This run uses the IHP SG13G2 PDK with a modified .lib file. The gates' delay, capacitance and power values were changed, so the results differ from those of the original IHP SG13G2. The other PDK files (.lef, .gds, wire RC) are unchanged.

[config.mk]
export PLATFORM = ihp-sg13g2
export DESIGN_NAME = cic_comp_fir_flat
export DESIGN_NICKNAME = d
export VERILOG_FILES = /design/src/rtl/sdr_dsp_pkg.sv /design/src/rtl/cic_comp_fir_if.sv /design/src/rtl/cic_comp_coef_rom.sv /design/src/rtl/cic_comp_fir.sv /design/src/flat_wrapper.sv
export SDC_FILE = /design/constraint.sdc
export NUM_CORES = 1
export LEC_CHECK = 0
export ABC_CLOCK_PERIOD_IN_PS = 5900
export BUFFER_PORTS_ARGS = -buffer_cell sg13g2_buf_4
export CORE_MARGIN = 20
export CORE_UTILIZATION = 55
export DETAILED_ROUTE_END_ITERATION = 8
export GPL_TIMING_DRIVEN = 0
export LIB_FILES = /design/modified/sg13g2_stdcell_typ_1p20V_25C.lib
export PLACE_DENSITY = 0.77
export SLEW_MARGIN = 20
export SYNTH_ARGS = -nofsm -noshare
export SYNTH_HDL_FRONTEND = slang
export SYNTH_SLANG_ARGS = --single-unit
export TNS_END_PERCENT = 10
[constraint.sdc]
create_clock -name clk -period 5.9 [get_ports clk]
set_clock_uncertainty 0.05 [all_clocks]
set_input_delay 1.18 -clock clk [delete_from_list [all_inputs] [get_ports clk]]
set_output_delay 1.18 -clock clk [all_outputs]
set_load 0.02 [all_outputs]
[src/rtl/sdr_dsp_pkg.sv]
// Shared DSP definitions for the CIC compensation path: widths, saturation,
// FSM encoding and the default inverse-sinc^5 coefficient table.
package sdr_dsp_pkg;

    localparam logic [1:0] ST_IDLE  = 2'd0;
    localparam logic [1:0] ST_MAC   = 2'd1;
    localparam logic [1:0] ST_ROUND = 2'd2;

    localparam int MAX_TAPS = 64;
    localparam int TAB_AW   = $clog2(MAX_TAPS);

    typedef int coef_table_t [MAX_TAPS];

    // The centre pair differs by one LSB so the table sums to exactly 32767.
    localparam coef_table_t DEFAULT_COEF = '{
        0: 12,     1: -40,    2: 85,     3: -160,
        4: 290,    5: -560,   6: 1300,   7: 15457,
        8: 15456,  9: 1300,   10: -560,  11: 290,
        12: -160,  13: 85,    14: -40,   15: 12,
        default: 0
    };

    function automatic int acc_width(input int coef_w, input int taps);
        return 8 + coef_w + $clog2(taps);
    endfunction

    function automatic longint saturate(input longint v, input int out_w);
        longint hi;
        longint lo;
        hi = (longint'(1) <<< (out_w - 1)) - 1;
        lo = -hi - 1;
        if (v > hi) return hi;
        if (v < lo) return lo;
        return v;
    endfunction

endpackage

[src/rtl/cic_comp_fir_if.sv]
// Sample/strobe bundle between the CIC decimator and the compensation FIR.
interface cic_comp_fir_if #(
    parameter int OUT_W = 16
);
    logic signed [7:0]       in_data;
    logic                    in_clk;
    logic signed [OUT_W-1:0] out_data;
    logic                    out_valid;
    logic                    overrun;

    modport master (
        output in_data, in_clk,
        input  out_data, out_valid, overrun
    );

    modport slave (
        input  in_data, in_clk,
        output out_data, out_valid, overrun
    );
endinterface

[src/rtl/cic_comp_coef_rom.sv]
// Combinational coefficient lookup; the table is a parameter so it can be swapped.
module cic_comp_coef_rom
    import sdr_dsp_pkg::*;
#(
    parameter int          TAPS       = 16,
    parameter int          COEF_W     = 16,
    parameter coef_table_t COEF_TABLE = DEFAULT_COEF
) (
    input  logic [$clog2(TAPS)-1:0] k,
    output logic signed [COEF_W-1:0] coef
);

    always_comb begin
        coef = COEF_W'(COEF_TABLE[TAB_AW'(k)]);
    end

endmodule

[src/rtl/cic_comp_fir.sv]
// Time-shared single-MAC compensation FIR behind the CIC decimator, with
// optional extra decimation, rounding and output saturation.
module cic_comp_fir
    import sdr_dsp_pkg::*;
#(
    parameter int          TAPS       = 16,
    parameter int          DECIM      = 1,
    parameter int          COEF_W     = 16,
    parameter int          OUT_W      = 16,
    parameter int          OUT_SHIFT  = 7,
    parameter coef_table_t COEF_TABLE = DEFAULT_COEF
) (
    input  logic         clk,
    input  logic         rst_n,
    cic_comp_fir_if.slave bus
);

    localparam int     AW     = $clog2(TAPS);
    localparam int     PH_W   = 5;
    localparam int     PROD_W = 8 + COEF_W;
    localparam int     ACC_W  = acc_width(COEF_W, TAPS);
    localparam longint RND    = (longint'(1) <<< OUT_SHIFT) >>> 1;

    logic                    in_clk_q, in_clk_d;
    logic                    pending_q, pending_d;
    logic signed [7:0]       pend_data_q, pend_data_d;
    logic signed [7:0]       smp_q [TAPS];
    logic signed [7:0]       smp_d [TAPS];
    logic [AW-1:0]           wr_ptr_q, wr_ptr_d;
    logic [PH_W-1:0]         phase_q, phase_d;
    logic [AW-1:0]           k_q, k_d;
    logic signed [ACC_W-1:0] acc_q, acc_d;
    logic [1:0]              state_q, state_d;
    logic signed [OUT_W-1:0] out_data_q, out_data_d;
    logic                    out_valid_q, out_valid_d;
    logic                    overrun_q, overrun_d;

    logic                     edge_det;
    logic                     consume;
    logic [AW-1:0]            rd_idx;
    logic signed [COEF_W-1:0] coef;
    logic signed [PROD_W-1:0] prod;

    cic_comp_coef_rom #(
        .TAPS       (TAPS),
        .COEF_W     (COEF_W),
        .COEF_TABLE (COEF_TABLE)
    ) u_rom (
        .k    (k_q),
        .coef (coef)
    );

    always_comb begin
        in_clk_d    = bus.in_clk;
        edge_det    = bus.in_clk & ~in_clk_q;
        pending_d   = pending_q;
        pend_data_d = pend_data_q;
        smp_d       = smp_q;
        wr_ptr_d    = wr_ptr_q;
        phase_d     = phase_q;
        k_d         = k_q;
        acc_d       = acc_q;
        state_d     = state_q;
        out_data_d  = out_data_q;
        out_valid_d = 1'b0;
        overrun_d   = overrun_q;
        consume     = 1'b0;
        // wr_ptr already points past the newest sample, so tap k reads newest-k.
        rd_idx      = wr_ptr_q - AW'(1) - k_q;
        prod        = PROD_W'(smp_q[rd_idx]) * PROD_W'(coef);

        case (state_q)
            ST_IDLE: begin
                if (pending_q) begin
                    consume         = 1'b1;
                    smp_d[wr_ptr_q] = pend_data_q;
                    wr_ptr_d        = wr_ptr_q + AW'(1);
                    if (phase_q == PH_W'(DECIM - 1)) begin
                        phase_d = '0;
                        k_d     = '0;
                        acc_d   = '0;
                        state_d = ST_MAC;
                    end else begin
                        phase_d = phase_q + PH_W'(1);
                    end
                end
            end
            ST_MAC: begin
                acc_d = acc_q + ACC_W'(prod);
                k_d   = k_q + AW'(1);
                if (k_q == AW'(TAPS - 1)) begin
                    state_d = ST_ROUND;
                end
            end
            ST_ROUND: begin
                out_data_d  = OUT_W'(saturate((longint'(acc_q) + RND) >>> OUT_SHIFT, OUT_W));
                out_valid_d = 1'b1;
                state_d     = ST_IDLE;
            end
            default: begin
                state_d = ST_IDLE;
            end
        endcase

        // A new edge beats a same-cycle consume; otherwise a full slot drops it.
        if (consume) begin
            pending_d = 1'b0;
        end
        if (edge_det) begin
            if (pending_q && !consume) begin
                overrun_d = 1'b1;
            end else begin
                pending_d   = 1'b1;
                pend_data_d = bus.in_data;
            end
        end
    end

    always_ff @(posedge clk or negedge rst_n) begin
        if (!rst_n) begin
            in_clk_q    <= 1'b1;
            pending_q   <= 1'b0;
            pend_data_q <= '0;
            smp_q       <= '{default: '0};
            wr_ptr_q    <= '0;
            phase_q     <= '0;
            k_q         <= '0;
            acc_q       <= '0;
            state_q     <= ST_IDLE;
            out_data_q  <= '0;
            out_valid_q <= 1'b0;
            overrun_q   <= 1'b0;
        end else begin
            in_clk_q    <= in_clk_d;
            pending_q   <= pending_d;
            pend_data_q <= pend_data_d;
            smp_q       <= smp_d;
            wr_ptr_q    <= wr_ptr_d;
            phase_q     <= phase_d;
            k_q         <= k_d;
            acc_q       <= acc_d;
            state_q     <= state_d;
            out_data_q  <= out_data_d;
            out_valid_q <= out_valid_d;
            overrun_q   <= overrun_d;
        end
    end

    assign bus.out_data  = out_data_q;
    assign bus.out_valid = out_valid_q;
    assign bus.overrun   = overrun_q;

endmodule
[src/flat_wrapper.sv]
// flat-port wrapper written by rule: the top's interface ports become plain ports
module cic_comp_fir_flat import sdr_dsp_pkg::*;
#(
    parameter int          TAPS       = 16,
    parameter int          DECIM      = 1,
    parameter int          COEF_W     = 16,
    parameter int          OUT_W      = 16,
    parameter int          OUT_SHIFT  = 7,
    parameter coef_table_t COEF_TABLE = DEFAULT_COEF
)
  (clk, rst_n, bus_in_data, bus_in_clk, bus_out_data, bus_out_valid, bus_overrun);
  cic_comp_fir_if #(.OUT_W(OUT_W)) bus_i ();
  input  logic clk;
  input  logic rst_n;
  input wire logic [$bits(bus_i.in_data)-1:0] bus_in_data;
  input wire logic [$bits(bus_i.in_clk)-1:0] bus_in_clk;
  output wire logic [$bits(bus_i.out_data)-1:0] bus_out_data;
  output wire logic [$bits(bus_i.out_valid)-1:0] bus_out_valid;
  output wire logic [$bits(bus_i.overrun)-1:0] bus_overrun;
  assign bus_i.in_data = bus_in_data;
  assign bus_i.in_clk = bus_in_clk;
  assign bus_out_data = bus_i.out_data;
  assign bus_out_valid = bus_i.out_valid;
  assign bus_overrun = bus_i.overrun;
  cic_comp_fir #(.TAPS(TAPS), .DECIM(DECIM), .COEF_W(COEF_W), .OUT_W(OUT_W), .OUT_SHIFT(OUT_SHIFT), .COEF_TABLE(COEF_TABLE)) u_core (.clk(clk), .rst_n(rst_n), .bus(bus_i));
endmodule
[ihp-sg13g2_excerpts/config.mk]
# Some lines of ihp-sg13g2/config.mk
# A value set with ?= is a default, which the design's own settings replace.
export DONT_USE_CELLS += \
sg13g2_lgcp_1 \
sg13g2_sighold \
sg13g2_slgcp_1 \
sg13g2_dfrbp_2
export MIN_ROUTING_LAYER    ?= Metal2
export MAX_ROUTING_LAYER    ?= Metal5
[ihp-sg13g2_excerpts/tech.lef]
# Some lines of ihp-sg13g2/lef/sg13g2_tech.lef
LAYER Metal1
  TYPE ROUTING ;
  DIRECTION HORIZONTAL ;
  PITCH 0.42 ;
  WIDTH 0.16 ;
END Metal1
LAYER Metal2
  TYPE ROUTING ;
  DIRECTION VERTICAL ;
  PITCH 0.48 ;
  WIDTH 0.20 ;
END Metal2
LAYER Metal3
  TYPE ROUTING ;
  DIRECTION HORIZONTAL ;
  PITCH 0.42 ;
  WIDTH 0.20 ;
END Metal3
LAYER Metal4
  TYPE ROUTING ;
  DIRECTION VERTICAL ;
  PITCH 0.48 ;
  WIDTH 0.20 ;
END Metal4
LAYER Metal5
  TYPE ROUTING ;
  DIRECTION HORIZONTAL ;
  PITCH 0.42 ;
  WIDTH 0.20 ;
END Metal5
# Some lines of ihp-sg13g2/lef/sg13g2_stdcell.lef
SITE CoreSite
  CLASS CORE ;
  SIZE 0.48 BY 3.78 ;
END CoreSite
[ihp-sg13g2_excerpts/setRC.tcl]
# Some lines of ihp-sg13g2/setRC.tcl
# Resistance in kohm and capacitance in pF, per um of wire. Final timing uses extracted values instead.
set_layer_rc -layer Metal2 -resistance 2.53519E-03 -capacitance 1.69121E-04
set_layer_rc -layer Metal3 -resistance 1.54329E-03 -capacitance 1.82832E-04
set_layer_rc -layer Metal4 -resistance 6.31424E-04 -capacitance 1.66454E-04
set_layer_rc -layer Metal5 -resistance 6.84051E-04 -capacitance 8.57431E-05
set_wire_rc -signal -resistance 2.07259E-03 -capacitance 1.73072E-04
set_wire_rc -clock -resistance 2.48603E-03 -capacitance 1.44812E-04
[ihp-sg13g2_excerpts/modified/cells.lib]
/* modified .lib (not the original values) */
/* Excerpt of the modified library that the flow read. It holds, for a selection of cell families,
   the type with the most instances after synthesis of the first run. It also covers part of the
   worst setup path after synthesis of the first run. Some of that path's arcs have their delay
   table, with only the index points near the path's slews and loads. Where several tables fit an
   arc's edges, the slowest sets its delay; tables that set no delay on this path are left out.
   Further tables are examples, with their first few index points only. Other cells, attributes and
   tables are omitted. */
/* /design/modified/sg13g2_stdcell_typ_1p20V_25C.lib (modified) */
library (sg13g2_stdcell_typ_1p20V_25C) {
  delay_model : table_lookup;
  capacitive_load_unit (1,pf);
  leakage_power_unit : "1pW";
  time_unit : "1ns";
  voltage_unit : "1V";
  input_threshold_pct_fall : 50;
  input_threshold_pct_rise : 50;
  nom_voltage : 1.2;
  output_threshold_pct_fall : 50;
  output_threshold_pct_rise : 50;
  slew_lower_threshold_pct_fall : 20;
  slew_lower_threshold_pct_rise : 20;
  slew_upper_threshold_pct_fall : 80;
  slew_upper_threshold_pct_rise : 80;
  power_lut_template (POWER_7x7ds1) {
    variable_1 : input_transition_time;
    variable_2 : total_output_net_capacitance;
  }
  lu_table_template (TIMING_DELAY_7x7ds1) {
    variable_1 : input_net_transition;
    variable_2 : total_output_net_capacitance;
  }
  power_lut_template (passive_POWER_7x1ds1) {
    variable_1 : input_transition_time;
  }
  cell (sg13g2_a21oi_1) {
    area : 9.072;
    cell_leakage_power : 119.056;
    pin (Y) {
      direction : "output";
      function : "!((A1*A2)+B1)";
    }
    pin (A1) {
      direction : "input";
      capacitance : 0.00364684;
    }
    pin (A2) {
      direction : "input";
      capacitance : 0.00368988;
    }
    pin (B1) {
      direction : "input";
      capacitance : 0.00348273;
    }
  }
  cell (sg13g2_a221oi_1) {
    area : 14.5152;
    pin (Y) {
      direction : "output";
      function : "!((A1*A2)+(B1*B2)+C1)";
      timing () {
        related_pin : "B1";
        timing_sense : negative_unate;
        timing_type : combinational;
        when : "(A1 * !A2 * B2 * !C1)";
        cell_rise (TIMING_DELAY_7x7ds1) {
          index_1 ("0.0186, 0.0966");
          index_2 ("0.001, 0.0234, 0.039");
          values ( \
            "0.0887551, 0.275496, 0.403422", \
            "0.113558, 0.303134, 0.431615" \
          );
        }
      }
    }
    pin (A1) {
      direction : "input";
      capacitance : 0.00358953;
    }
    pin (A2) {
      direction : "input";
      capacitance : 0.00363299;
    }
    pin (B1) {
      direction : "input";
      capacitance : 0.00353868;
    }
    pin (B2) {
      direction : "input";
      capacitance : 0.00365491;
    }
    pin (C1) {
      direction : "input";
      capacitance : 0.00345564;
    }
  }
  cell (sg13g2_and2_1) {
    area : 9.072;
    cell_leakage_power : 134.858;
    pin (X) {
      direction : "output";
      function : "(A*B)";
      timing () {
        related_pin : "A";
        timing_sense : positive_unate;
        timing_type : combinational;
        cell_rise (TIMING_DELAY_7x7ds1) {
          index_1 ("0.0186, 0.0966");
          index_2 ("0.001, 0.0234");
          values ( \
            "0.0808829, 0.1648", \
            "0.120154, 0.205259" \
          );
        }
      }
    }
    pin (A) {
      direction : "input";
      capacitance : 0.00231373;
    }
    pin (B) {
      direction : "input";
      capacitance : 0.00230787;
    }
  }
  cell (sg13g2_buf_1) {
    area : 7.2576;
    cell_leakage_power : 137.896;
    pin (X) {
      direction : "output";
      function : "A";
    }
    pin (A) {
      direction : "input";
      capacitance : 0.0024671;
    }
  }
  cell (sg13g2_buf_8) {
    area : 23.5872;
    pin (X) {
      direction : "output";
      function : "A";
      timing () {
        related_pin : "A";
        timing_sense : positive_unate;
        timing_type : combinational;
        cell_rise (TIMING_DELAY_7x7ds1) {
          index_1 ("0.0966, 0.174, 0.3294, 0.6408");
          index_2 ("0.001, 0.1872");
          values ( \
            "0.132087, 0.23645", \
            "0.166769, 0.273901", \
            "0.21692, 0.330345", \
            "0.286066, 0.412965" \
          );
        }
      }
    }
    pin (A) {
      direction : "input";
      capacitance : 0.0093367;
    }
  }
  cell (sg13g2_dfrbpq_1) {
    area : 48.9888;
    cell_leakage_power : 653.46;
    pin (Q) {
      direction : "output";
      function : "IQ";
      timing () {
        related_pin : "CLK";
        timing_sense : non_unate;
        timing_type : rising_edge;
        cell_fall (TIMING_DELAY_7x7ds1) {
          index_1 ("0.0186, 0.0966");
          index_2 ("0.001, 0.0234");
          values ( \
            "0.123428, 0.167294", \
            "0.153515, 0.197482" \
          );
        }
      }
    }
    pin (CLK) {
      direction : "input";
      capacitance : 0.0026312;
      internal_power () {
        rise_power (passive_POWER_7x1ds1) {
          index_1 ("0.0186, 0.0966, 0.174");
          values ( \
            "0.00983165, 0.00948784, 0.00951134" \
          );
        }
      }
    }
    pin (D) {
      direction : "input";
      capacitance : 0.00134864;
    }
    pin (RESET_B) {
      direction : "input";
      capacitance : 0.00483233;
    }
    ff (IQ,IQN) {
      clear : "RESET_B'";
      clocked_on : "CLK";
      next_state : "D";
    }
  }
  cell (sg13g2_inv_1) {
    area : 5.4432;
    cell_leakage_power : 83.7943;
    pin (Y) {
      direction : "output";
      function : "!(A)";
      timing () {
        related_pin : "A";
        timing_sense : negative_unate;
        timing_type : combinational;
        cell_rise (TIMING_DELAY_7x7ds1) {
          index_1 ("0.0186, 0.0966, 0.174");
          index_2 ("0.001, 0.0234, 0.039");
          values ( \
            "0.0285849, 0.118007, 0.17811", \
            "0.0553684, 0.177057, 0.239555", \
            "0.0687484, 0.223832, 0.293619" \
          );
        }
      }
    }
    pin (A) {
      direction : "input";
      capacitance : 0.00278143;
    }
  }
  cell (sg13g2_mux2_1) {
    area : 18.144;
    cell_leakage_power : 389.216;
    pin (X) {
      direction : "output";
      function : "(!S*A0)+(S*A1)";
      timing () {
        related_pin : "A0";
        timing_sense : positive_unate;
        timing_type : combinational;
        cell_fall (TIMING_DELAY_7x7ds1) {
          index_1 ("0.0186, 0.0966");
          index_2 ("0.001, 0.0234");
          values ( \
            "0.106904, 0.188778", \
            "0.141661, 0.224734" \
          );
        }
      }
      internal_power () {
        related_pin : "S";
        rise_power (POWER_7x7ds1) {
          index_1 ("0.0186, 0.0966");
          index_2 ("0.001, 0.0234");
          values ( \
            "0.00835063, 0.00870078", \
            "0.0082666, 0.00859899" \
          );
        }
      }
    }
    pin (A0) {
      direction : "input";
      capacitance : 0.00289177;
    }
    pin (A1) {
      direction : "input";
      capacitance : 0.00299999;
    }
    pin (S) {
      direction : "input";
      capacitance : 0.00525232;
    }
  }
  cell (sg13g2_nand2_1) {
    area : 7.2576;
    cell_leakage_power : 67.4338;
    pin (Y) {
      direction : "output";
      function : "!(A*B)";
      timing () {
        related_pin : "A";
        timing_sense : negative_unate;
        timing_type : combinational;
        cell_rise (TIMING_DELAY_7x7ds1) {
          index_1 ("0.0186, 0.0966, 0.174");
          index_2 ("0.001, 0.0234, 0.039");
          values ( \
            "0.0327139, 0.125079, 0.187338", \
            "0.0629361, 0.186499, 0.250979", \
            "0.0780182, 0.235164, 0.307345" \
          );
        }
      }
    }
    pin (A) {
      direction : "input";
      capacitance : 0.00334768;
    }
    pin (B) {
      direction : "input";
      capacitance : 0.00345462;
    }
  }
  cell (sg13g2_nor2_1) {
    area : 7.2576;
    cell_leakage_power : 123.556;
    pin (Y) {
      direction : "output";
      function : "!(A+B)";
    }
    pin (A) {
      direction : "input";
      capacitance : 0.00349678;
    }
    pin (B) {
      direction : "input";
      capacitance : 0.00335692;
    }
  }
  cell (sg13g2_nor2b_2) {
    area : 12.7008;
    pin (Y) {
      direction : "output";
      function : "!(A+!B_N)";
      timing () {
        related_pin : "B_N";
        timing_sense : positive_unate;
        timing_type : combinational;
        cell_fall (TIMING_DELAY_7x7ds1) {
          index_1 ("0.0186, 0.0966");
          index_2 ("0.001, 0.0468, 0.078");
          values ( \
            "0.0721511, 0.13367, 0.170883", \
            "0.110045, 0.172646, 0.209928" \
          );
        }
      }
    }
    pin (A) {
      direction : "input";
      capacitance : 0.0065224;
    }
    pin (B_N) {
      direction : "input";
      capacitance : 0.00308254;
    }
  }
  cell (sg13g2_o21ai_1) {
    area : 9.072;
    cell_leakage_power : 103.845;
    pin (Y) {
      direction : "output";
      function : "!((A1+A2)*B1)";
      timing () {
        related_pin : "A2";
        timing_sense : negative_unate;
        timing_type : combinational;
        cell_rise (TIMING_DELAY_7x7ds1) {
          index_1 ("0.0186, 0.0966");
          index_2 ("0.001, 0.0234");
          values ( \
            "0.0701806, 0.259637", \
            "0.105477, 0.30239" \
          );
        }
      }
    }
    pin (A1) {
      direction : "input";
      capacitance : 0.00357384;
    }
    pin (A2) {
      direction : "input";
      capacitance : 0.00354104;
    }
    pin (B1) {
      direction : "input";
      capacitance : 0.00340221;
    }
  }
  cell (sg13g2_or2_1) {
    area : 9.072;
    cell_leakage_power : 108.001;
    pin (X) {
      direction : "output";
      function : "(A+B)";
      timing () {
        related_pin : "A";
        timing_sense : positive_unate;
        timing_type : combinational;
        cell_rise (TIMING_DELAY_7x7ds1) {
          index_1 ("0.0186, 0.0966, 0.174");
          index_2 ("0.001, 0.0234");
          values ( \
            "0.0496027, 0.10766", \
            "0.0823068, 0.140825", \
            "0.103397, 0.16268" \
          );
        }
      }
    }
    pin (A) {
      direction : "input";
      capacitance : 0.00306125;
    }
    pin (B) {
      direction : "input";
      capacitance : 0.00284843;
    }
  }
  cell (sg13g2_xnor2_1) {
    area : 14.5152;
    cell_leakage_power : 266.831;
    pin (Y) {
      direction : "output";
      function : "!(A^B)";
      timing () {
        related_pin : "B";
        timing_sense : positive_unate;
        timing_type : combinational;
        when : "A";
        cell_fall (TIMING_DELAY_7x7ds1) {
          index_1 ("0.0186, 0.0966, 0.174");
          index_2 ("0.001, 0.0234");
          values ( \
            "0.0834503, 0.1893", \
            "0.120591, 0.22924", \
            "0.144708, 0.254699" \
          );
        }
      }
      internal_power () {
        related_pin : "B";
        rise_power (POWER_7x7ds1) {
          index_1 ("0.0186, 0.0966");
          index_2 ("0.001, 0.0234");
          values ( \
            "0.00707965, 0.00705022", \
            "0.00677955, 0.00691986" \
          );
        }
      }
    }
    pin (A) {
      direction : "input";
      capacitance : 0.00674615;
    }
    pin (B) {
      direction : "input";
      capacitance : 0.00610597;
    }
  }
}
(results with the modified .lib)
[After elaboration in Yosys (flattened, before gate mapping)]
Memories as Yosys holds them, arrays and structs flattened.
Cells that the tools add are included.
Word-level totals
  memories kept: 1
  input port bits: 11
  memory bits (writable): 0
  output and inout bits: 18
  bits in latches: 0
  ROM bits: 2048
  bits in registers: 199
Operators by class
  $add $sub $neg: 7
  multiply operators: 1
  order comparisons: 6
  shift operators: 0
  reductions and logical operators: 11
  equal/unequal tests: 6
  divide/modulo/power cells: 0
  bitwise gates (word level): 6
  muxes and demuxes: 34
Memories
  (no name shown): depth 64, width 32, rd ports 1, clocked after Yosys merged registers in 0, write ports 0, line cic_comp_coef_rom.sv:14  | coef = COEF_W'(COEF_TABLE[TAB_AW'(k)]);
Operators with widths (number)
  128-bit bitwise mux: 1
  16-bit two-way mux: 5
  28-bit two-way mux: 2
  28-bit case mux with 2 select lines: 1
  8-bit binary-select mux with 4-bit select: 1
  8-bit demux with 4-bit select: 1
  28-bit by 8-bit adder with 29-bit output (second input constant): 1
  28-bit by 24-bit adder with 28-bit output: 1
  8-bit by 16-bit multiplier with 24-bit output: 1
  8-bit two-way mux: 3
  22-bit by 16-bit greater-than comparator with 1-bit output (second input constant): 1
  22-bit by 16-bit < comparator with 1-bit output (second input constant): 1
  15-bit two-way mux: 1
  1-bit two-way mux: 11
  5-bit >= comparator (second input constant): 2
  4-bit NOT with 5-bit output: 2
  4-bit by 1-bit adder with 4-bit output (second input constant): 2
  4-bit two-way mux: 2
  4-bit case mux with 2 select lines: 1
  7-bit >= comparator (second input constant): 1
  4-bit NOT with 7-bit output: 1
  2-bit two-way mux: 3
  2-bit by 1-bit inequality test with 1-bit output (second input constant): 3
  2-bit AND reduction: 3
  17 further kinds: 20

[Longest topological paths before layout]
Gate-level depths: netlist of the first run.
  depth in word-level cells: 9
  gate-level depth with buffers: 40
  depth with buffers taken out: 28

[Hierarchy]
Synthesis of the first run repeated with hierarchy kept, for this count alone.
Unflattened totals
  cells, all modules: 2473
  area total of the unflattened synthesis: 34768.5 µm²
Modules (own cells, without submodules)
  cic_comp_fir: area each 34258.8 µm², cells an instance 2428, sequential area each 9748.8 µm², instances 1
  cic_comp_coef_rom: area each 509.7 µm², cells an instance 45, sequential area each 0.0 µm², instances 1

[Worst setup path before layout of the first run]
No wires, ideal clock.
  kind: register to register
  from: register u_core.wr_ptr_q[0]
  to: register u_core.acc_q[27]
  data required time: 5742 ps
  slack: 227 ps
  stages on the path, launching flop included: 38
  buffers on the path: 9
  arrival: 5516 ps
  path through: dfrbpq_1 -> buf_16 -> nor2b_2 -> buf_8 -> o21ai_1 -> xor2_1 -> buf_8 -> buf_16 -> mux2_1 -> buf_4 -> mux2_1 -> buf_8 -> nand2b_1 -> buf_2 -> nand3b_1 -> nand3_1 -> xnor2_1 -> xnor2_1 -> [2 not listed] -> o21ai_1 -> nand4_1 -> xnor2_1 -> nand3_1 -> or3_1 -> a21o_2 -> a21oi_2 -> o21ai_1 -> o21ai_1 -> buf_8 -> o21ai_1 -> a221oi_1 -> buf_8 -> o21ai_1 -> a21oi_2 -> o21ai_1 -> xnor2_1 -> o21ai_1
Between the ends
  word-level cells in the longest chain between the ends: 9
RTL lines
  from (decl): line cic_comp_fir.sv:29  | logic [AW-1:0] wr_ptr_q, wr_ptr_d;
  from (signal assigned): line cic_comp_fir.sv:138  | wr_ptr_q <= wr_ptr_d;
  4-bit by 1-bit subtractor with 4-bit output: line cic_comp_fir.sv:69  | rd_idx = wr_ptr_q - AW'(1) - k_q;
  4-bit subtractor: line cic_comp_fir.sv:69
  4-bit NOT with 5-bit output (implied by the code): line cic_comp_fir.sv:70  | prod = PROD_W'(smp_q[rd_idx]) * PROD_W'(coef);
  8-bit binary-select mux with 4-bit select: line cic_comp_fir.sv:70
  8-bit two-way mux (implied by the code) (2 in series): line cic_comp_fir.sv:70
  8-bit by 16-bit multiplier with 24-bit output: line cic_comp_fir.sv:70
  28-bit by 24-bit adder with 28-bit output: line cic_comp_fir.sv:89  | acc_d = acc_q + ACC_W'(prod);
  28-bit case mux with 2 select lines: line cic_comp_fir.sv:72  | case (state_q)
  to (signal assigned): line cic_comp_fir.sv:128  | acc_q <= '0;
  to (signal assigned): line cic_comp_fir.sv:141  | acc_q <= acc_d;
  to (decl): line cic_comp_fir.sv:32  | logic signed [ACC_W-1:0] acc_q, acc_d;
Every way passes these cells. The select of a mux whose other input is x is not followed.
A chain may end at the register's enable or synchronous reset.

[Worst setup path after layout of the first run]
  from: register u_core.wr_ptr_q[1]
  to: register u_core.acc_q[26]
The elaborated chain is that of the path after synthesis.

[Cells and area after synthesis of the first run, for the excerpt's cell types]
Instances and area
  dfrbpq_1: number 199, total area 9748.8 µm²
  nand2_1: number 196, total area 1422.5 µm²
  o21ai_1: number 192, total area 1741.8 µm²
  xnor2_1: number 185, total area 2685.3 µm²
  mux2_1: number 175, total area 3175.2 µm²
  a21oi_1: number 165, total area 1496.9 µm²
  nor2_1: number 155, total area 1124.9 µm²
  buf_1: number 133, total area 965.3 µm²
  inv_1: number 77, total area 419.1 µm²
  and2_1: number 59, total area 535.2 µm²
  buf_8: number 40, total area 943.5 µm²
  a221oi_1: number 32, total area 464.5 µm²
  or2_1: number 19, total area 172.4 µm²
  nor2b_2: number 2, total area 25.4 µm²
  other types (28): number 567, total area 7356.6 µm²
  all cells: number 2196, total area 32277.3 µm²

[Slew, load and delay along the worst setup path after synthesis of the first run]
No wires, ideal clock.
Start of the path
  kind: register to register
  launch clock arrival: 0.0000 ns
Arc by arc
  dfrbpq_1: arc CLK to Q, transitions rise to fall, input transition 0.0000 ns, fanout 1, output load 0.0183 pF, cell delay 0.1501 ns
  buf_16: arc A to X, transitions fall to fall, input transition 0.0512 ns, fanout 9, output load 0.0356 pF, cell delay 0.1196 ns
  nor2b_2: arc B_N to Y, transitions fall to fall, input transition 0.0334 ns, fanout 1, output load 0.0092 pF, cell delay 0.0904 ns
  buf_8: arc A to X, transitions fall to fall, input transition 0.0333 ns, fanout 8, output load 0.0336 pF, cell delay 0.1150 ns
  o21ai_1: arc A1 to Y, transitions fall to rise, input transition 0.0403 ns, fanout 2, output load 0.0138 pF, cell delay 0.1976 ns
  xor2_1: arc A to X, transitions rise to rise, input transition 0.2052 ns, fanout 1, output load 0.0095 pF, cell delay 0.2218 ns
  buf_8: arc A to X, transitions rise to rise, input transition 0.1414 ns, fanout 5, output load 0.0401 pF, cell delay 0.1744 ns
  buf_16: arc A to X, transitions rise to rise, input transition 0.0543 ns, fanout 10, output load 0.0507 pF, cell delay 0.1172 ns
  mux2_1: arc S to X, transitions rise to fall, input transition 0.0396 ns, fanout 1, output load 0.0039 pF, cell delay 0.1716 ns
  buf_4: arc A to X, transitions fall to fall, input transition 0.0419 ns, fanout 6, output load 0.0213 pF, cell delay 0.1238 ns
  mux2_1: arc A0 to X, transitions fall to fall, input transition 0.0450 ns, fanout 1, output load 0.0092 pF, cell delay 0.1487 ns
  buf_8: arc A to X, transitions fall to fall, input transition 0.0583 ns, fanout 8, output load 0.0311 pF, cell delay 0.1307 ns
  [14 not listed]
  a21oi_2: arc A2 to Y, transitions fall to rise, input transition 0.0407 ns, fanout 1, output load 0.0037 pF, cell delay 0.0621 ns
  o21ai_1: arc A1 to Y, transitions rise to fall, input transition 0.0425 ns, fanout 2, output load 0.0103 pF, cell delay 0.1141 ns
  o21ai_1: arc A1 to Y, transitions fall to rise, input transition 0.0966 ns, fanout 1, output load 0.0095 pF, cell delay 0.1875 ns
  buf_8: arc A to X, transitions rise to rise, input transition 0.1594 ns, fanout 7, output load 0.0302 pF, cell delay 0.1770 ns
  o21ai_1: arc A1 to Y, transitions rise to fall, input transition 0.0492 ns, fanout 1, output load 0.0036 pF, cell delay 0.0817 ns
  a221oi_1: arc B1 to Y, transitions fall to rise, input transition 0.0529 ns, fanout 1, output load 0.0095 pF, cell delay 0.1709 ns
  buf_8: arc A to X, transitions rise to rise, input transition 0.1849 ns, fanout 5, output load 0.0212 pF, cell delay 0.1820 ns
  o21ai_1: arc A1 to Y, transitions rise to fall, input transition 0.0451 ns, fanout 1, output load 0.0072 pF, cell delay 0.0993 ns
  a21oi_2: arc A2 to Y, transitions fall to rise, input transition 0.0768 ns, fanout 2, output load 0.0105 pF, cell delay 0.0934 ns
  o21ai_1: arc A2 to Y, transitions rise to fall, input transition 0.0788 ns, fanout 1, output load 0.0061 pF, cell delay 0.0969 ns
  xnor2_1: arc B to Y, transitions fall to fall, input transition 0.0825 ns, fanout 1, output load 0.0033 pF, cell delay 0.1252 ns
  o21ai_1: arc A2 to Y, transitions fall to rise, input transition 0.0564 ns, fanout 1, output load 0.0013 pF, cell delay 0.0902 ns
At the end point
  arrival: 5.5155 ns
  data required time: 5.7424 ns
  slack: 0.2269 ns

(results with the modified .lib)
==> flow_metrics.tcl, run 1 <==
set metrics [dict create \
    status "finished with violations" \
    violations_in_the_final_reports "fanout limit, setup timing" \
    timing.critical_path.slowest_stage_cell "sg13g2_nand4_1" \
    drt_drc_violations_left 0 \
    startpoint_class "register" \
    dominant_combinational_cell_family_by_area_after_synthesis "simple AND/OR/NAND/NOR gates" \
    final-hold-violation-count 0 \
    crit-reg2reg-launch "u_core.wr_ptr_q[1]$_DFFE_PN0P_" \
    core_area_um2 57600 \
    place_ws_ns -2.63 \
    pin_count_of_the_biggest_net_entering_global_routing 17 \
    standard_cell_rows 63 \
    hold_buffers 0 \
    layout.filler_cells 2792 \
    worst_slack_ns -0.442 \
    routed_wire_length_per_instance_um 30.9 \
    slew_violations 0 \
    insertion_delay_ns 0.59 \
    post_synth_xor_area_fraction_pct 10.9 \
    worst_setup_path_end_kind "register" \
    fin_area_um2 37500 \
    chipWidth_um 282 \
    antenna_found_initial 0 \
    routed_wirelength_um 79400 \
    synth_fp_nets 2207 \
    grt_overflow 0 \
    tritoncts_num_sinks 199 \
    placement.cell_area_um2 33700 \
    muxShareOfSynthArea_pct 14.2 \
    clock_tree.root_cell "sg13g2_buf_8" \
    transition_time_at_the_pin_with_the_least_slew_margin_ns 0.558 \
    path_max_fanout 8 \
    setup.worst_path.class "reg2reg" \
    floorplan.die.height_um 282 \
    layout_min_cycle_time_ns 6.34 \
    drv_cap 0 \
    clock_path_buffers 3 \
    worst_path_largest_cell_delay_ns 0.28 \
    floorplan.die_area_um2 79700 \
    holdCritPathClass "reg2reg" \
    post_synth_num_cell_types 42 \
    syn2layout_area_growth_pct 16.2 \
    fraction_of_layout_instances_using_a_drive_strength_above_1_pct 12.7 \
    synthesis.area_um2 32300 \
    tap_cells 0 \
    tritoncts.num_buffers 49 \
    yosys_warnings 1 \
    groute.usage.overall_pct 12.7 \
    synth-compound-area-share_pct 15.9 \
    synth_sequential_area_ratio_pct 30.2 \
    first_global_vias 16800 \
    drt-pass1-iter-count 8 \
    synthesis.area_per_instance_um2 14.7 \
    reg2regPathDepth 38 \
    post-route-period-util_pct 107 \
    post_drt_via_cell_ratio 6.94 \
    cts-htree-levels 5 \
    drtAntennaViolNets 0 \
    timing.final.setup_violations 8 \
    grt_first_pass_wirelength_um 120000 \
    instance_count_on_the_critical_path 38 \
    critical_path.reg2reg.endpoint "u_core.acc_q[26]$_DFFE_PN0P_" \
    synth-simple-area-share_pct 18.5 \
    worst-endpoint-arrival_ns 6.76 \
    rsz0062_at_grt "yes" \
    multi_input_area_um2 19300 \
    setup.worst_path.start "u_core.wr_ptr_q[1]$_DFFE_PN0P_" \
    dr_total_vias 17800 \
    insertedDiodeCount 0 \
    crit_required_ns 6.32 \
    r2r_slack_ns -0.44 \
    replace_congestion 0.537 \
    clock_tree_from_tritoncts "built" \
    synth-seq-cells 199 \
    maxClockFrequency_mhz 158 \
    drv_fanout 1 \
    final.setup.tns_ns -2.25 \
    worstSetupEndpoint "u_core.acc_q[26]$_DFFE_PN0P_" \
    ios 29 \
    regArea_um2 9750 \
    port_buffers 28 \
    synthesis.instances 2196 \
    clk_pin_slew_ns 0.05 \
    dominantRegCellSynth "sg13g2_dfrbpq_1" \
    drt-initial-drc-count 1593 \
    worst-path-buf-inv 11 \
    critical-path-top-delay-family "compound AO/OA/AOI/OAI gates" \
    post-dp-hpwl_um 58800 \
    nNetsFinal 2578 \
    max-slew-margin-rel_pct 77.7 \
    initial_util_pct 56.0 \
]
-- through the flow --
stage	hold slack (ns)	std cells	utilization [%]
5_1_grt	0.229	2572	65.1
3_5_place_dp	0.204	2370	58.6
6_report	0.213	2572	65.1
4_1_cts	0.215	2551	64.7
3_3_place_gp	0.195	2224	56.7
2_1_floorplan	0.181	2196	-
-- state kept, by name, indices dropped and copies added, names as in the netlist --
signal                count
u_core.smp_q            128
u_core.k_q                4
u_core.acc_q             28
u_core.wr_ptr_q           4
u_core.pending_q          1
u_core.phase_q            5
u_core.bus.out_valid      1
u_core.pend_data_q        8
u_core.bus.out_data      16
u_core.in_clk_q           1
u_core.bus.overrun        1
u_core.state_q            2
-- cells by family after synthesis --
group,after synthesis
simple gates,701
compound gates,511
buf+inv,328
xor+xnor,242
mux,215
flops,199
-- timing repair --
action,CTS,global route
pin swaps,85,70
resized for setup,170,27
setup buffers,140,34
endpoints found under the setup margin,21,11
-- area by class of cell --
class / instances / area share, %
multi-input cells: 1669 / 51.5
flip-flops and latches: 199 / 26.0
repair buffers: 338 / 9.76
plain buffers: 232 / 7.42
clock buffers: 49 / 4.01
inverters: 78 / 1.15
clock inverters: 7 / 0.102
-- worst reg2reg max path, delay by kind of cell (launching register included) --
kind | cells | stage delay (ns)
AO/OA/AOI/OAI | 13 | 1.84
XOR/XNOR | 4 | 0.68
flip-flops | 1 | 0.16
buffers and inverters | 11 | 1.71
AND/OR/NAND/NOR | 9 | 1.58
multiplexers | 1 | 0.20
-- synthesized netlist by cell type (all sizes together), types with 60 or more instances --
library cell  count  area (um^2)
inv              78          426
nor2            156         1140
buf             250         2890
nand3            74          671
xnor2           185         2690
nand2           209         1560
dfrbpq          199         9750
mux2            181         3290
o21ai           192         1740
a21oi           170         1570
a22oi            70          759
and2             60          546
-- how the worst min path moves through the flow --
stage | from | endpoint | slack [ns] | cells past startpoint
after floorplan | u_core.phase_q[4]$_DFFE_PN0P_ | u_core.phase_q[4]$_DFFE_PN0P_ | 0.18 | 1
after global placement | u_core.phase_q[4]$_DFFE_PN0P_ | u_core.phase_q[4]$_DFFE_PN0P_ | 0.20 | 1
after detailed placement | u_core.bus.out_data[0]$_DFFE_PN0P_ | u_core.bus.out_data[0]$_DFFE_PN0P_ | 0.20 | 2
after CTS | u_core.bus.out_data[0]$_DFFE_PN0P_ | u_core.bus.out_data[0]$_DFFE_PN0P_ | 0.22 | 2
after global routing | u_core.bus.out_data[12]$_DFFE_PN0P_ | u_core.bus.out_data[12]$_DFFE_PN0P_ | 0.23 | 2
final | u_core.bus.out_data[0]$_DFFE_PN0P_ | u_core.bus.out_data[0]$_DFFE_PN0P_ | 0.21 | 2
-- layout by cell type (no fill, tap or decap), drive strengths merged, types with 22 or more instances in the layout --
cell and count:
buf 619, and2 60, o21ai 192, nand3 74
nor3 42, a21oi 170, inv 85, a22oi 70
nor2 156, a221oi 32, dfrbpq 199, mux2 181
mux4 34, xor2 57, nand4 22, xnor2 185
a21o 47, nand2b 45, nor2b 32, nand2 209
-- per-layer routing --
| metal | global-route usage [%] | wire, um | up-vias |
|---|---|---|---|
| Metal1 | - | - | 8471 |
| Metal2 | 32.2 | 39100 | 8302 |
| Metal3 | 18.8 | 32900 | 1050 |
| Metal4 | 1.21 | 7190 | 23 |
| Metal5 | 0.0514 | 178 | - |
Power of run 1 is left out: the tool's default activity adds up to more than one toggle a clock period on the data nets, which glitch-free logic cannot reach.
==> run 2: changes to the inputs <==
- ABC_AREA: not set -> 1
- MAX_ROUTING_LAYER: not set -> Metal4
(results with the modified .lib)
==> flow_metrics.tcl, run 2 <==
set metrics [dict create \
    crit-reg2reg-launch "u_core.k_q[0]$_DFFE_PN0P_" \
    regMostFlops "u_core.smp_q" \
    clock_tree_from_tritoncts "built" \
    drt_drc_violations_left 0 \
    synth_sequential_area_ratio_pct 32.9 \
    rsz0062_at_grt "yes" \
    maxClockFrequency_mhz 172 \
    synth-seq-cells 199 \
    largest_reg_flops 128 \
    post_synth_num_cell_types 38 \
    status "finished with violations" \
    worst-endpoint-arrival_ns 6.24 \
    dominantRegCellSynth "sg13g2_dfrbpq_1" \
    placement.cell_area_um2 30900 \
    chipWidth_um 272 \
    violations_in_the_final_reports "fanout limit" \
    standard_cell_rows 60 \
    floorplan.die.height_um 272 \
    routed_wire_length_per_instance_um 25.1 \
    drv_cap 0 \
    clk_pin_slew_ns 0.05 \
    groute.usage.overall_pct 15.9 \
    path_max_fanout 8 \
    drtAntennaViolNets 0 \
    antenna_found_initial 0 \
    post-route-period-util_pct 98.3 \
    tritoncts.num_buffers 49 \
    post-dp-hpwl_um 50500 \
    synthesis.area_per_instance_um2 12.5 \
    grt_overflow 0 \
    pin_count_of_the_biggest_net_entering_global_routing 17 \
    first_global_vias 15500 \
    setup.worst_path.class "reg2reg" \
    port_buffers 28 \
    yosys_warnings 1 \
    clock_path_buffers 3 \
    worst_path_largest_cell_delay_ns 0.25 \
    insertion_delay_ns 0.59 \
    holdCritPathClass "reg2reg" \
    replace_congestion 0.639 \
    holdCritStartpoint "u_core.phase_q[4]$_DFFE_PN0P_" \
    nNetsFinal 2686 \
    setup.worst_path.start "u_core.k_q[0]$_DFFE_PN0P_" \
    yosys.cell_count.top_type "sg13g2_nor2_1" \
    synth_top_area_share_pct 32.9 \
    synth.area.top_cells "sg13g2_dfrbpq_1, sg13g2_nor2_1, sg13g2_a21oi_1" \
    syn2layout_area_growth_pct 15.9 \
    insertedDiodeCount 0 \
    timing.critical_path.slowest_stage_cell "sg13g2_xnor2_1" \
    synth_fp_nets 2375 \
    timing.final.setup_violations 0 \
    tap_cells 0 \
    crit_required_ns 6.34 \
    synthesis.instances 2364 \
    final_core_utilization_pct 65.3 \
    core_area_um2 52600 \
    final-hold-violation-count 0 \
    transition_time_at_the_pin_with_the_least_slew_margin_ns 0.542 \
    synthesis.area_um2 29600 \
    layout_min_cycle_time_ns 5.80 \
    routed_wirelength_um 67200 \
    post_drt_via_cell_ratio 6.03 \
    drv_fanout 1 \
    fraction_of_layout_instances_using_a_drive_strength_above_1_pct 16.2 \
    initial_util_pct 56.4 \
    floorplan.die_area_um2 74100 \
    grt_first_pass_wirelength_um 102000 \
    drt-pass1-iter-count 5 \
    clock_tree.root_cell "sg13g2_buf_8" \
    max-slew-margin-rel_pct 78.4 \
    drt-initial-drc-count 961 \
    tritoncts_num_sinks 199 \
    r2r_slack_ns 0.1 \
    slew_violations 0 \
    dr_total_vias 16200 \
    ios 29 \
    synth_largest_area_cell "sg13g2_dfrbpq_1" \
    fin_area_um2 34400 \
    critical-path-top-delay-family "buffers and inverters" \
    startpoint_class "register" \
    worst-path-buf-inv 23 \
    mostFrequentLayoutCell "sg13g2_nor2_1" \
    post_synth_most_frequent_cells "sg13g2_nor2_1, sg13g2_inv_1, sg13g2_a21oi_1" \
    worst_setup_path_end_kind "register" \
    cp_common_cell "sg13g2_buf_1" \
    cts-htree-levels 5 \
    final.setup.tns_ns 0 \
    most-common-layout-cells "sg13g2_nor2_1, sg13g2_inv_1, sg13g2_buf_1, sg13g2_a21oi_1, sg13g2_dfrbpq_1" \
]
run 2: worst register-to-register path, delay by kind of cell, from the launching register on:
kind / cells / stage delay [ns]
buffers and inverters: 23 / 2.48
XOR/XNOR: 7 / 1.36
AND/OR/NAND/NOR: 12 / 1.30
AO/OA/AOI/OAI: 3 / 0.36
flip-flops: 1 / 0.16
run 2: final cells by class:
class / count / area, um^2
buffer: 131 / 1740
clock buffer: 49 / 1500
clock inverter: 7 / 38.1
fill: 2697 / 18200
inverter: 319 / 1880
multi-input combinational: 1710 / 16600
sequential: 199 / 9750
timing repair buffer: 265 / 2850
run 2: timing repair:
item / CTS / global route
pin swaps: 39 / 101
hold buffers: 0 / 0
cloned: 0 / 0
setup buffers: 42 / 88
endpoints found under the setup margin: 21 / 11
gates resized for setup: 62 / 136
run 2: final timing paths:
check,depth (start not counted),to
max in group asynchronous,5,u_core.smp_q[96]$_DFFE_PN0P_
worst max-delay path,45,u_core.acc_q[9]$_DFFE_PN0P_
worst min-delay path,1,u_core.phase_q[4]$_DFFE_PN0P_
worst max register to register,45,u_core.acc_q[9]$_DFFE_PN0P_
worst min register to register,1,u_core.phase_q[4]$_DFFE_PN0P_
min in group asynchronous,2,u_core.acc_q[24]$_DFFE_PN0P_
run 2: kinds of logic (layout without fill, tap and decap cells):
group                  Yosys count  in the layout  share of synthesized area [%]
buffers and inverters          455            771                           12.5
flip-flops                     199            199                           32.9
AND/OR/NAND/NOR               1050           1050                           29.5
XOR/XNOR                       209            209                           10.2
AO/OA/AOI/OAI                  440            440                           14.2
multiplexers                    11             11                          0.673
run 2: per-layer routing:
layer	part of all wire, %	GRT usage, %	wire length, um
Metal2	50	27.8	33400
Metal4	7.7	1.12	5180
Metal5	0	-	0
Metal3	43	18.2	28600
run 2: per-stage QoR:
step / setup slack, ns / cells / hold WS, ns
after floorplan: 1.08 / 2364 / 0.179
after global placement: 0.471 / 2392 / 0.188
after detailed placement: -1.69 / 2502 / 0.191
after CTS: 0.00615 / 2599 / 0.201
after global routing: -0.260 / 2680 / 0.207
final: 0.0984 / 2680 / 0.198
Power of run 2 is left out for the same reason.
==> run 3: changes to the inputs <==
- REMOVE_ABC_BUFFERS: not set -> 1
(results with the modified .lib)
==> flow_metrics.tcl, run 3 (synthesized netlist as in run 2, its figures left out) <==
set metrics [dict create \
    final.setup.tns_ns 0 \
    routed_wirelength_um 61800 \
    worst_path_largest_cell_delay_ns 0.23 \
    drtAntennaViolNets 0 \
    replace_congestion 0.577 \
    layout_min_cycle_time_ns 5.72 \
    drt-initial-drc-count 996 \
    post_drt_via_cell_ratio 6.15 \
    syn2layout_area_growth_pct 9.06 \
    rsz0062_at_grt "yes" \
    port_buffers 28 \
    worst_setup_path_end_kind "register" \
    standard_cell_rows 60 \
    mostFrequentLayoutCell "sg13g2_nor2_1" \
    nNetsFinal 2561 \
    drv_fanout 1 \
    clock_tree_from_tritoncts "built" \
    grt_overflow 0 \
    cp_common_cell "sg13g2_nor2b_2" \
    clock_tree.root_cell "sg13g2_buf_8" \
    post-dp-hpwl_um 46100 \
    timing.final.setup_violations 0 \
    setup.worst_path.class "reg2reg" \
    clk_pin_slew_ns 0.04 \
    post-route-period-util_pct 97.0 \
    status "finished with violations" \
    largest_reg_flops 128 \
    violations_in_the_final_reports "fanout limit" \
    transition_time_at_the_pin_with_the_least_slew_margin_ns 0.557 \
    max-slew-margin-rel_pct 77.8 \
    core_area_um2 52600 \
    regMostFlops "u_core.smp_q" \
    crit_required_ns 6.34 \
    maxClockFrequency_mhz 175 \
    ios 29 \
    drv_cap 0 \
    layout.filler_cells 2767 \
    dr_total_vias 15700 \
    slew_violations 0 \
    antenna_found_initial 0 \
    chipWidth_um 272 \
    most-common-layout-cells "sg13g2_nor2_1, sg13g2_inv_1, sg13g2_a21oi_1, sg13g2_dfrbpq_1, sg13g2_buf_1" \
    final-hold-violation-count 0 \
    multi_input_area_um2 16400 \
    drt-pass1-iter-count 5 \
    tritoncts.num_buffers 49 \
    tap_cells 0 \
    clock_path_buffers 3 \
    worst-endpoint-arrival_ns 6.16 \
    first_global_vias 14800 \
    path_max_fanout 8 \
    holdCritPathClass "reg2reg" \
    routed_wire_length_per_instance_um 24.2 \
    insertion_delay_ns 0.59 \
    grt_first_pass_wirelength_um 94900 \
    initial_util_pct 56.4 \
    cts-htree-levels 5 \
    floorplan.die.height_um 272 \
    tritoncts_num_sinks 199 \
    regArea_um2 9750 \
    fraction_of_layout_instances_using_a_drive_strength_above_1_pct 14.2 \
    timing.critical_path.slowest_stage_cell "sg13g2_xor2_1" \
    floorplan.die_area_um2 74100 \
    insertedDiodeCount 0 \
    pin_count_of_the_biggest_net_entering_global_routing 17 \
    groute.usage.overall_pct 14.7 \
    hold_buffers 0 \
    r2r_slack_ns 0.18 \
    startpoint_class "register" \
    drt_drc_violations_left 0 \
]
[run 3: cell types whose count changed in the layout (fill, tap and decap cells not counted), moves of 4 or more]
| cell | delta |
|---|---|
| sg13g2_buf_1 | -87 |
| sg13g2_buf_16 | -19 |
| sg13g2_buf_2 | -8 |
| sg13g2_buf_4 | +4 |
| sg13g2_buf_8 | -15 |
| sg13g2_nor2_1 | +18 |
| sg13g2_nor2_2 | -18 |
| sg13g2_nor3_1 | +7 |
| sg13g2_nor3_2 | -7 |
[run 3: through the flow]
stage | cells | area (um^2) | hold WS, ns | worst slack [ns] | utilization (%)
final | 2555 | 32300 | 0.202 | 0.179 | 61.5
after global routing | 2555 | 32300 | 0.213 | -0.173 | 61.5
after CTS | 2501 | 31300 | 0.201 | 0.00483 | 59.6
after detailed placement | 2415 | 29400 | 0.191 | -1.20 | 55.8
after global placement | 2256 | 28200 | 0.190 | -1.32 | 53.6
after floorplan | 2228 | 27800 | 0.179 | 0.195 | -
[run 3: worst paths after layout]
check / from / to / depth (start not counted)
max in group asynchronous: rst_n / u_core.bus.out_data[1]$_DFFE_PN0P_ / 5
worst max-delay path: u_core.k_q[0]$_DFFE_PN0P_ / u_core.acc_q[27]$_DFFE_PN0P_ / 45
worst min-delay path: u_core.phase_q[4]$_DFFE_PN0P_ / u_core.phase_q[4]$_DFFE_PN0P_ / 1
worst min register to register: u_core.phase_q[4]$_DFFE_PN0P_ / u_core.phase_q[4]$_DFFE_PN0P_ / 1
worst max register to register: u_core.k_q[0]$_DFFE_PN0P_ / u_core.acc_q[27]$_DFFE_PN0P_ / 45
min in group asynchronous: rst_n / u_core.acc_q[2]$_DFFE_PN0P_ / 3
[run 3: final cells by class]
type | instances | area share, %
timing repair buffer | 271 | 8.44
multi-input combinational | 1710 | 50.8
clock inverter | 7 | 0.118
inverter | 319 | 5.81
clock buffer | 49 | 4.65
sequential | 199 | 30.2
[run 3: timing repair]
item	in CTS	in global routing
gates resized for setup	61	111
setup endpoints to repair	18	11
setup buffers	32	58
pin swaps	17	66
[run 3: layer usage]
layer	GRT usage (%)	vias to the layer above	routed length (um)
Metal1	-	7945	-
Metal4	0.146	0	4170
Metal5	-	-	0
Metal3	17.5	645	27200
Metal2	25.7	7117	30400
[run 3: worst max-delay path: cells and delay by family, from the launching register on]
kind | cells | cell delay, ns
AO/OA/AOI/OAI | 9 | 1.05
XOR/XNOR | 8 | 1.57
buffers and inverters | 10 | 1.19
flip-flops | 1 | 0.18
AND/OR/NAND/NOR | 18 | 1.62
Power of run 3 is left out for the same reason.
